### config.mk
export PLATFORM = ihp-sg13g2
export DESIGN_NAME = mips_multicycle_control
export DESIGN_NICKNAME = d
export VERILOG_FILES = /design/src/rtl/mips_ctrl_pkg.sv /design/src/rtl/alu_op_decode.sv /design/src/rtl/mips_multicycle_control.sv
export SDC_FILE = /design/constraint.sdc
export NUM_CORES = 1
export LEC_CHECK = 0
export BUFFER_PORTS_ARGS = -buffer_cell sg13g2_buf_1
export CAP_MARGIN = 20
export CORE_UTILIZATION = 29
export CTS_CLUSTER_SIZE = 6
export DETAILED_ROUTE_END_ITERATION = 6
export PLACE_DENSITY = 0.5
export SLEW_MARGIN = 0
export SYNTH_ARGS = -nofsm -noshare
export SYNTH_HDL_FRONTEND = slang
export SYNTH_SLANG_ARGS = --single-unit
### constraint.sdc
create_clock -name clk -period 1.5 [get_ports clk]
set_clock_uncertainty 0.05 [all_clocks]
set_input_delay 0.3 -clock clk [delete_from_list [all_inputs] [get_ports clk]]
set_output_delay 0.3 -clock clk [all_outputs]
set_load 0.1 [all_outputs]
### src/rtl/mips_ctrl_pkg.sv
// Shared encodings for the multicycle MIPS control unit: ALU ops, opcodes,
// funct codes, FSM states and the datapath mux select values.
package mips_ctrl_pkg;

  typedef enum logic [3:0] {
    ALU_AND = 4'd0,
    ALU_OR  = 4'd1,
    ALU_ADD = 4'd2,
    ALU_SUB = 4'd6,
    ALU_MIN = 4'd7,
    ALU_NOR = 4'd12
  } alu_op_e;

  localparam logic [5:0] OP_RTYPE = 6'h00;
  localparam logic [5:0] OP_J     = 6'h02;
  localparam logic [5:0] OP_BEQ   = 6'h04;
  localparam logic [5:0] OP_ADDI  = 6'h08;
  localparam logic [5:0] OP_LW    = 6'h23;
  localparam logic [5:0] OP_SW    = 6'h2B;

  localparam logic [5:0] FN_ADD  = 6'h20;
  localparam logic [5:0] FN_ADDU = 6'h21;
  localparam logic [5:0] FN_SUB  = 6'h22;
  localparam logic [5:0] FN_SUBU = 6'h23;
  localparam logic [5:0] FN_AND  = 6'h24;
  localparam logic [5:0] FN_OR   = 6'h25;
  localparam logic [5:0] FN_NOR  = 6'h27;
  localparam logic [5:0] FN_SLT  = 6'h2A;

  // Code 15 is deliberately unnamed; the FSM recovers from it via its default arm.
  typedef enum logic [3:0] {
    S_IDLE     = 4'd0,
    S_FETCH    = 4'd1,
    S_FETCH_W  = 4'd2,
    S_DECODE   = 4'd3,
    S_DECODE_W = 4'd4,
    S_EXEC_R   = 4'd5,
    S_EXEC_I   = 4'd6,
    S_EXEC_W   = 4'd7,
    S_WB       = 4'd8,
    S_MEM_RD   = 4'd9,
    S_MEM_WB   = 4'd10,
    S_MEM_WR   = 4'd11,
    S_BRANCH   = 4'd12,
    S_BRANCH_W = 4'd13,
    S_JUMP     = 4'd14
  } state_e;

  typedef enum logic [1:0] {
    SRCB_REGB   = 2'd0,
    SRCB_FOUR   = 2'd1,
    SRCB_IMM    = 2'd2,
    SRCB_IMM_SH = 2'd3
  } src_b_e;

  typedef enum logic [1:0] {
    PCSRC_ALU    = 2'd0,
    PCSRC_TARGET = 2'd1,
    PCSRC_JUMP   = 2'd2
  } pc_src_e;

endpackage

### src/rtl/alu_op_decode.sv
// Combinational R-type funct decoder: yields the ALU operation and whether
// the funct is one this control unit supports.
module alu_op_decode
  import mips_ctrl_pkg::*;
(
  input  logic [5:0] funct,
  output logic [3:0] operation,
  output logic       legal
);

  always_comb begin
    // NOTE: every output gets a default before the case so no path infers a latch.
    operation = ALU_AND;
    legal     = 1'b1;
    case (funct)
      FN_AND:           operation = ALU_AND;
      FN_OR:            operation = ALU_OR;
      FN_ADD, FN_ADDU:  operation = ALU_ADD;
      FN_SUB, FN_SUBU:  operation = ALU_SUB;
      FN_SLT:           operation = ALU_MIN;
      FN_NOR:           operation = ALU_NOR;
      default:          legal     = 1'b0;
    endcase
  end

endmodule

### src/rtl/mips_multicycle_control.sv
// Multicycle MIPS control FSM driving a registered ALU: every ALU use is an
// issue state followed by a wait state that holds the same op and selects.
module mips_multicycle_control
  import mips_ctrl_pkg::*;
#(
  parameter bit ILLEGAL_HALT = 1'b0
) (
  input  logic       clk,
  input  logic       reset,
  input  logic       enable,
  input  logic [5:0] opcode,
  input  logic [5:0] funct,
  input  logic       alu_zero,
  output logic [3:0] alu_operation,
  output logic       alu_src_a,
  output logic [1:0] alu_src_b,
  output logic [1:0] pc_src,
  output logic       pc_write,
  output logic       ir_write,
  output logic       iord,
  output logic       mem_read,
  output logic       mem_write,
  output logic       reg_write,
  output logic       reg_dst,
  output logic       mem_to_reg,
  output logic       target_write,
  output logic       instr_done,
  output logic       illegal_instr,
  output logic [3:0] state
);

  state_e     state_q, state_d;
  logic       halt_q, halt_d;
  logic [3:0] r_op;
  logic       funct_legal;
  logic       is_rtype, is_mem_or_addi, instr_legal;
  state_e     after_final;

  alu_op_decode u_alu_op_decode (
    .funct     (funct),
    .operation (r_op),
    .legal     (funct_legal)
  );

  assign is_rtype       = (opcode == OP_RTYPE);
  assign is_mem_or_addi = (opcode == OP_LW) || (opcode == OP_SW) || (opcode == OP_ADDI);
  assign instr_legal    = (is_rtype && funct_legal) || is_mem_or_addi ||
                          (opcode == OP_BEQ) || (opcode == OP_J);
  assign after_final    = enable ? S_FETCH : S_IDLE;
  assign state          = state_q;

  // NOTE: sequential state uses non-blocking assignments so all registers see pre-edge values.
  always_ff @(posedge clk or posedge reset) begin
    if (reset) begin
      state_q <= S_IDLE;
      halt_q  <= 1'b0;
    end else begin
      state_q <= state_d;
      halt_q  <= halt_d;
    end
  end

  always_comb begin
    state_d = S_IDLE;
    halt_d  = halt_q;
    case (state_q)
      S_IDLE:     state_d = (enable && !halt_q) ? S_FETCH : S_IDLE;
      S_FETCH:    state_d = S_FETCH_W;
      S_FETCH_W:  state_d = S_DECODE;
      S_DECODE:   state_d = S_DECODE_W;
      S_DECODE_W: begin
        if (is_rtype && funct_legal) state_d = S_EXEC_R;
        else if (is_mem_or_addi)     state_d = S_EXEC_I;
        else if (opcode == OP_BEQ)   state_d = S_BRANCH;
        else if (opcode == OP_J)     state_d = S_JUMP;
        else if (ILLEGAL_HALT) begin
          state_d = S_IDLE;
          halt_d  = 1'b1;
        end else                     state_d = after_final;
      end
      S_EXEC_R, S_EXEC_I: state_d = S_EXEC_W;
      S_EXEC_W: begin
        if (opcode == OP_LW)      state_d = S_MEM_RD;
        else if (opcode == OP_SW) state_d = S_MEM_WR;
        else                      state_d = S_WB;
      end
      S_MEM_RD:   state_d = S_MEM_WB;
      S_BRANCH:   state_d = S_BRANCH_W;
      S_WB, S_MEM_WB, S_MEM_WR, S_BRANCH_W, S_JUMP: state_d = after_final;
      default:    state_d = S_IDLE;
    endcase
  end

  always_comb begin
    alu_operation = ALU_AND;
    alu_src_a     = 1'b0;
    alu_src_b     = SRCB_REGB;
    pc_src        = PCSRC_ALU;
    pc_write      = 1'b0;
    ir_write      = 1'b0;
    iord          = 1'b0;
    mem_read      = 1'b0;
    mem_write     = 1'b0;
    reg_write     = 1'b0;
    reg_dst       = 1'b0;
    mem_to_reg    = 1'b0;
    target_write  = 1'b0;
    instr_done    = 1'b0;
    illegal_instr = 1'b0;
    case (state_q)
      S_FETCH, S_FETCH_W: begin
        alu_operation = ALU_ADD;
        alu_src_b     = SRCB_FOUR;
        mem_read      = (state_q == S_FETCH);
        ir_write      = (state_q == S_FETCH);
        pc_write      = (state_q == S_FETCH_W);
      end
      S_DECODE, S_DECODE_W: begin
        alu_operation = ALU_ADD;
        alu_src_b     = SRCB_IMM_SH;
        if (state_q == S_DECODE_W) begin
          target_write  = 1'b1;
          illegal_instr = !instr_legal;
          instr_done    = !instr_legal;
        end
      end
      S_EXEC_R: begin
        alu_operation = r_op;
        alu_src_a     = 1'b1;
      end
      S_EXEC_I: begin
        alu_operation = ALU_ADD;
        alu_src_a     = 1'b1;
        alu_src_b     = SRCB_IMM;
      end
      // The wait state re-issues whichever operation EXEC_R/EXEC_I started.
      S_EXEC_W: begin
        alu_operation = is_rtype ? r_op : ALU_ADD;
        alu_src_a     = 1'b1;
        alu_src_b     = is_rtype ? SRCB_REGB : SRCB_IMM;
      end
      S_WB: begin
        reg_write  = 1'b1;
        reg_dst    = is_rtype;
        instr_done = 1'b1;
      end
      S_MEM_RD: begin
        mem_read = 1'b1;
        iord     = 1'b1;
      end
      S_MEM_WB: begin
        reg_write  = 1'b1;
        mem_to_reg = 1'b1;
        instr_done = 1'b1;
      end
      S_MEM_WR: begin
        mem_write  = 1'b1;
        iord       = 1'b1;
        instr_done = 1'b1;
      end
      S_BRANCH, S_BRANCH_W: begin
        alu_operation = ALU_SUB;
        alu_src_a     = 1'b1;
        if (state_q == S_BRANCH_W) begin
          pc_write   = alu_zero;
          pc_src     = PCSRC_TARGET;
          instr_done = 1'b1;
        end
      end
      S_JUMP: begin
        pc_write   = 1'b1;
        pc_src     = PCSRC_JUMP;
        instr_done = 1'b1;
      end
      default: ;
    endcase
  end

endmodule
==> results.toml, run 1 <==
[run_status]
status = "complete, but fails checks"
violations = "negative setup slack"

[timing]
hold_viol_final = 0
period_minus_slack_ns = 1.63
setup_ws_ns = -0.130
rsz0062_at_grt = "true"
period_share = 1.09
worstMarginPinSlew_ns = 0.423
drv_fanout = 0
fin_tns_setup_ns = -0.700
max_slew_margin = 0.831
finalMaxSlewViolations = 0
clock.fmax_mhz = 614
setup_viol = 8

[place]
port-buffer-count = 39
place_ws_ns = -0.148
dp.cells = 165
dp_hpwl_mm = 3.16
place.gp.congestion = 0.542

[global_routing]
grt_pass1_wl_mm = 6.12
grt-ovfl-total = 0
use_metal2 = 0.139
grt_max_degree = 9
grtUsagemetal4 = 0
grt_pass1_vias = 979
metal3_usage = 0.0867
top_usage_layer = "Metal2"
antenna_found_initial = 0
grt_use_total = 0.0548

[floorplan]
design.core.area_um2 = 3890
ios = 40
die_w_um = 99.6
initial_core_util = 0.311
die_h_um = 99.6
dieArea_um2 = 9920
rows = 16
tap_cells = 0

[power]
pwr-share-clk = 0.033
p_per_area_nw_per_um2 = 933
pwr-share-comb = 0.831
seqPwrFrac = 0.136
power.total_mw = 1.98
p_leak_nw = 128
vdd_drop_max_v = 0.0111
swShare = 0.593
p_int_mw = 0.805
switchingPower_mw = 1.17

[min_path]
hold_path.class = "input port to asynchronous set/reset pin"

[setup_path]
reg2reg_to = "state[0]"
path_max_fanout = 4
required_ns = 1.15
cp_top_family = "simple AND/OR/NAND/NOR gates"
critPathMaxStageDelay_ns = 0.21
critPathSlowestCell = "or4_1"
rr_worst_depth = 6
cp_num_buf_inv = 3
crit_chain = "buf_16 > or4_1 > or3_2 > buf_1 > a21oi_2 > nand2_2 > o21ai_1 > buf_8"
worstReg2RegStart = "state[1]"
start_kind = "input port"
worstSetupEndpointType = "output port"
cp_data_arrival_time_ns = 1.28
reg2reg_setup_slack_ns = 0.42
crit_type = "input port to output port"

[clock_network]
clkSinkCount = 4
cts_root_buf = "buf_2"
cts_tree = "done"
clock_path_buffers = 2
cts_hold_buf = 0
cts-buffers-inserted = 3
cts_htree_levels = 1
clkTransAtPathRegs_ns = 0.03
clock_latency_ns = 0.14

[synth]
synth_comb_area_leader = "simple AND/OR/NAND/NOR gates"
synthSimpleGateAreaFrac = 0.454
ys_seq_area_frac = 0.162
ys_seq_elements = 4
synth.area.mux_share = 0.0300
synth-compound-area-share = 0.229
synthesis.nets = 128
ys_warn_count = 1
syn_inst = 112
yosysUniqueCellTypes = 27
yosys.area_share.xor_xnor = 0.0360
avgSynthCellArea_um2 = 10.8
syn_area_um2 = 1210

[cells_and_area]
nets = 193
diodes = 0
fill_cells = 242
fin_util = 0.546
area_growth_pct = 75.4
instances_no_fill = 175
largest_register_ffs = 4
most-common-layout-cells = "buf_1, buf_8, o21ai_1"
final_common_cell = "buf_1"
layout-drive-gt1-share = 0.326

[route]
wl_mm = 3.76
routedWlPerCell_um = 21.5
postRouteAntennaNets = 0
first_iter_violations = 79
metal3_length_mm = 1.65
drt-metal2-wl_mm = 2.07
drtPass1Iterations = 4
metal4WireLength_um = 46
drc = 0
viasPerCell = 5.52
vias = 966

[flow_run]
max-cap-violations = 0
## how the worst max path moves through the flow
| stage | from | cells after the start | slack (ns) | end |
|---|---|---|---|---|
| finish | opcode[0] | 8 | -0.13 | alu_operation[2] |
| global route | opcode[0] | 8 | -0.18 | alu_operation[2] |
| CTS | opcode[0] | 7 | -0.13 | alu_operation[1] |
| detailed placement | opcode[0] | 7 | -0.15 | alu_operation[1] |
| global placement | opcode[0] | 7 | -0.13 | alu_operation[1] |
| floorplan | opcode[0] | 5 | -0.47 | alu_operation[2] |
## logic make-up (layout without fill, tap and decap cells)
kind of cell,Yosys count,after routing
flops,4,4
compound gates,30,30
simple gates,61,61
xor+xnor,3,3
mux,2,2
buf+inv,12,75
## layer usage
metal   up-vias  part of all wire
Metal5        -                 0
Metal3       15              0.44
Metal4        0             0.012
Metal1      516                 -
Metal2      435              0.55
## cell type report
type	count	area, um^2	share of cell area
timing repair buffer	66	867	0.409
multi-input combinational	96	991	0.467
sequential	4	203	0.0957
clock buffer	3	27.2	0.0128
inverter	6	34.5	0.0162
## synthesized netlist by cell type, drive strengths merged
master	count	area share
or4	3	0.036
nand3b	1	0.010
and2	4	0.030
a22oi	1	0.0090
or3	1	0.012
xnor2	1	0.012
nor2b	4	0.030
buf	6	0.061
o21ai	15	0.11
a21oi	13	0.097
nor2	16	0.096
nand3	3	0.022
nand2b	2	0.015
or2	4	0.030
a21o	1	0.010
nand4	1	0.0090
nand2	13	0.078
nor3	4	0.036
dfrbpq	4	0.16
inv	6	0.027
xor2	2	0.024
mux2	2	0.030
and3	3	0.031
nor4	2	0.018
## power groups by stage
stage / Clock [mW] / Sequential (mW) / Combinational, mW
after floorplan: 0 / 0.397 / 1.02
after global placement: 0 / 0.271 / 1.63
after detailed placement: 0 / 0.270 / 1.64
after CTS: 0.0675 / 0.270 / 1.65
after global routing: 0.0725 / 0.276 / 1.73
final: 0.0657 / 0.269 / 1.65
## repair_timing
action | CTS | global route
pin swaps | 4 | 3
endpoints found under the setup margin | 7 | 8
setup buffers | 5 | 2
gates resized for setup | 1 | 7
## through the flow
stage | area (um^2) | hold WS [ns]
4_1_cts | 2050 | 0.385
6_report | 2120 | 0.396
3_3_place_gp | 1980 | 0.418
3_5_place_dp | 1980 | 0.419
2_1_floorplan | 1310 | 0.392
5_1_grt | 2120 | 0.409
(Power assumes the default switching activity.)
==> run 2, diff against run 1 <==
Settings changed: CELL_PAD_IN_SITES_DETAIL_PLACEMENT from default to 1, CELL_PAD_IN_SITES_GLOBAL_PLACEMENT from default to 1, PLACE_DENSITY 0.5 to 0.7, SKIP_LAST_GASP from default to 1.
==> results.toml, run 2 (synthesized netlist as in run 1, its figures left out) <==
[run_status]
status = "complete, but fails checks"
violations = "negative setup slack"

[clock_network]
cts-buffers-inserted = 3
clkSinkCount = 4
clock_latency_ns = 0.13
clkTransAtPathRegs_ns = 0.03
cts_root_buf = "buf_2"
cts_htree_levels = 1
cts_hold_buf = 0
clock_path_buffers = 2
cts_tree = "done"

[global_routing]
antenna_found_initial = 0
grt_pass1_wl_mm = 6.57
grt_max_degree = 9
grt-ovfl-total = 0
grt_pass1_vias = 1081
grt_use_total = 0.0587

[setup_path]
worstSetupEndpointType = "output port"
path_max_fanout = 4
start_kind = "input port"
cp_data_arrival_time_ns = 1.28
required_ns = 1.15
crit_type = "input port to output port"

[timing]
clock.fmax_mhz = 614
finalMaxSlewViolations = 0
rsz0062_at_grt = "true"
setup_ws_ns = -0.127
period_share = 1.08
fin_tns_setup_ns = -0.518
max_slew_margin = 0.833
setup_viol = 8
drv_fanout = 0
hold_viol_final = 0
worstMarginPinSlew_ns = 0.419
hold_slack_ns = 0.386
period_minus_slack_ns = 1.63

[floorplan]
die_w_um = 99.6
ios = 40
rows = 16
design.core.area_um2 = 3890
die_h_um = 99.6
tap_cells = 0
dieArea_um2 = 9920
initial_core_util = 0.311

[route]
drtPass1Iterations = 4
vias = 983
routedWlPerCell_um = 24.0
viasPerCell = 5.65
first_iter_violations = 27
postRouteAntennaNets = 0
wl_mm = 4.17
drc = 0

[place]
place.gp.congestion = 0.528
dp_hpwl_mm = 3.50
port-buffer-count = 39

[power]
p_per_area_nw_per_um2 = 951
p_leak_nw = 110
power.total_mw = 2.03
vdd_drop_max_v = 0.0128

[cells_and_area]
largest_register_ffs = 4
layout-drive-gt1-share = 0.345
fill_cells = 302
area_growth_pct = 76.0
diodes = 0
nets = 192
final_common_cell = "buf_1"
seqCellArea_um2 = 203
multiInputGateArea_um2 = 1000
most-common-layout-cells = "buf_1, buf_8, o21ai_1"

[min_path]
hold_path.class = "input port to asynchronous set/reset pin"

[flow_run]
max-cap-violations = 0
[run 2: worst max-delay path: stages]
cell and delay, ns:
buf_16 0.06, or4_1 0.21, or3_2 0.22, mux2_1 0.13, or4_1 0.16, and3_2 0.11, buf_16 0.09
[run 2: worst paths after layout]
| kind | from | to | slack, ns | cells after the start |
|---|---|---|---|---|
| min in group clk | enable | state[0] | 0.39 | 3 |
| min reg2reg | state[3] | state[1] | 0.40 | 3 |
| max reg2reg | state[1] | state[0] | 0.35 | 5 |
| max in group asynchronous | reset | state[0] | 0.99 | 2 |
| max | opcode[0] | alu_operation[1] | -0.13 | 7 |
| min | reset | state[2] | 0.39 | 2 |
[run 2: through the flow]
stage                     utilization  cells  instance area [um^2]  setup WS, ns
after floorplan                     -    112                  1310        -0.466
after global placement          0.505    165                  1960        -0.118
after detailed placement        0.505    165                  1960        -0.146
after CTS                       0.528    171                  2050        -0.133
after global routing            0.548    174                  2130        -0.184
final                           0.548    174                  2130        -0.127
[run 2: timing repair]
action / in CTS / in global routing
pin swaps: 8 / 6
gates resized for setup: 4 / 9
endpoints found under the setup margin: 8 / 9
hold endpoints to repair: 0 / 0
setup buffers: 4 / 4
[run 2: layout make-up]
cell class                      instances  share of cell area
Clock buffer                            3              0.0128
Inverter                                6              0.0162
Timing Repair Buffer                   65               0.406
Multi-Input combinational cell         96               0.469
Sequential cell                         4              0.0954
[run 2: report_power, final]
part           switching [mW]  internal [mW]
Clock                  0.0256         0.0389
Combinational            1.11          0.573
Sequential             0.0577          0.221
Total                    1.19          0.833
[run 2: routing by layer]
layer   vias to the layer above  share of wire  wire length (um)  global-route usage
Metal2                      465           0.57              2380               0.153
Metal5                        -              0                 0                   0
Metal1                      514              -                 -                   -
Metal4                        0         0.0048                20                   0
Metal3                        4           0.43              1780              0.0894
==> run 3, diff against run 2 <==
Settings changed: CORE_MARGIN from default to 20.
==> results.toml, run 3 (synthesized netlist as in run 1, its figures left out) <==
[run_status]
status = "complete, but fails checks"
violations = "negative setup slack"

[timing]
period_share = 1.08
finalMaxSlewViolations = 0
clock.fmax_mhz = 618
setup_viol = 7
setup_ws_ns = -0.119
max_slew_margin = 0.832
period_minus_slack_ns = 1.62
hold_slack_ns = 0.379
worstMarginPinSlew_ns = 0.421
fin_tns_setup_ns = -0.610
drv_fanout = 0
rsz0062_at_grt = "true"
hold_viol_final = 0

[floorplan]
die_h_um = 105
rows = 16
dieArea_um2 = 10900
die_w_um = 105
design.core.area_um2 = 3890
initial_core_util = 0.311
ios = 40
tap_cells = 0

[power]
p_per_area_nw_per_um2 = 942
p_leak_nw = 108
power.total_mw = 1.99
vdd_drop_max_v = 0.00333

[global_routing]
grt_use_total = 0.0568
grt-ovfl-total = 0
grt_max_degree = 9
grt_pass1_vias = 1038
grt_pass1_wl_mm = 6.93
antenna_found_initial = 0

[cells_and_area]
fill_cells = 308
diodes = 0
area_growth_pct = 74.7
nets = 194
most-common-layout-cells = "buf_1, buf_8, o21ai_1"
largest_register_ffs = 4
layout-drive-gt1-share = 0.318
final_common_cell = "buf_1"

[clock_network]
cts_tree = "done"
clkSinkCount = 4
clock_latency_ns = 0.13
cts_root_buf = "buf_2"
clkTransAtPathRegs_ns = 0.03
cts_htree_levels = 1
cts-buffers-inserted = 3
clock_path_buffers = 2
cts_hold_buf = 0

[setup_path]
start_kind = "input port"
path_max_fanout = 4
crit_type = "input port to output port"
cp_data_arrival_time_ns = 1.27
required_ns = 1.15
worstSetupEndpointType = "output port"

[place]
port-buffer-count = 39
place_ws_ns = -0.148
dp_hpwl_mm = 3.65
place.gp.congestion = 0.545

[route]
drc = 0
viasPerCell = 5.59
drtPass1Iterations = 4
first_iter_violations = 55
postRouteAntennaNets = 0
wl_mm = 4.39
routedWlPerCell_um = 25.0
vias = 984

[flow_run]
max-cap-violations = 0

[min_path]
hold_path.class = "input port to register"
## run 3: metrics by stage
step                std cells   util  instance area, um^2
CTS                       174  0.534                 2080
finish                    176  0.543                 2110
global placement          169  0.512                 1990
detailed placement        169  0.512                 1990
global route              176  0.543                 2110
floorplan                 112      -                 1310
## run 3: critical path: stages
cell and delay, ns:
buf_16 0.06, or4_1 0.21, or3_2 0.21, mux2_1 0.13
or4_1 0.16, and3_2 0.10, buf_8 0.11
## run 3: path summary, 6_finish.rpt
path,from,endpoint,slack (ns),cells past startpoint
setup reg to reg,state[3],state[0],0.30,7
setup / recovery,opcode[0],alu_operation[1],-0.12,7
hold reg to reg,state[1],state[1],0.41,3
max in group asynchronous,reset,state[3],0.99,2
min in group asynchronous,reset,state[1],0.39,2
hold / removal,enable,state[0],0.38,3
## run 3: what timing repair did
| item | CTS | global route |
|---|---|---|
| setup buffers | 2 | 3 |
| cloned | 0 | 0 |
| setup endpoints to repair | 7 | 10 |
| pin swaps | 7 | 5 |
| gates resized for setup | 4 | 4 |
## run 3: area by class of cell
class,count,area [um^2],area share
clock buffer,3,27.2,0.0129
timing repair buffer,67,853,0.403
inverter,6,34.5,0.0163
multi-input combinational,96,996,0.471
sequential,4,203,0.0961
## run 3: routing by layer
layer	wire length [um]	global-route usage
Metal5	0	0
Metal4	115	0.00136
Metal3	1670	0.0767
Metal2	2600	0.161
## run 3: power breakdown
part / switching [mW] / total (mW) / internal, mW
Combinational: 1.12 / 1.66 / 0.539
Clock: 0.0266 / 0.0657 / 0.0390
Sequential: 0.0469 / 0.268 / 0.221
Total: 1.19 / 1.99 / 0.799
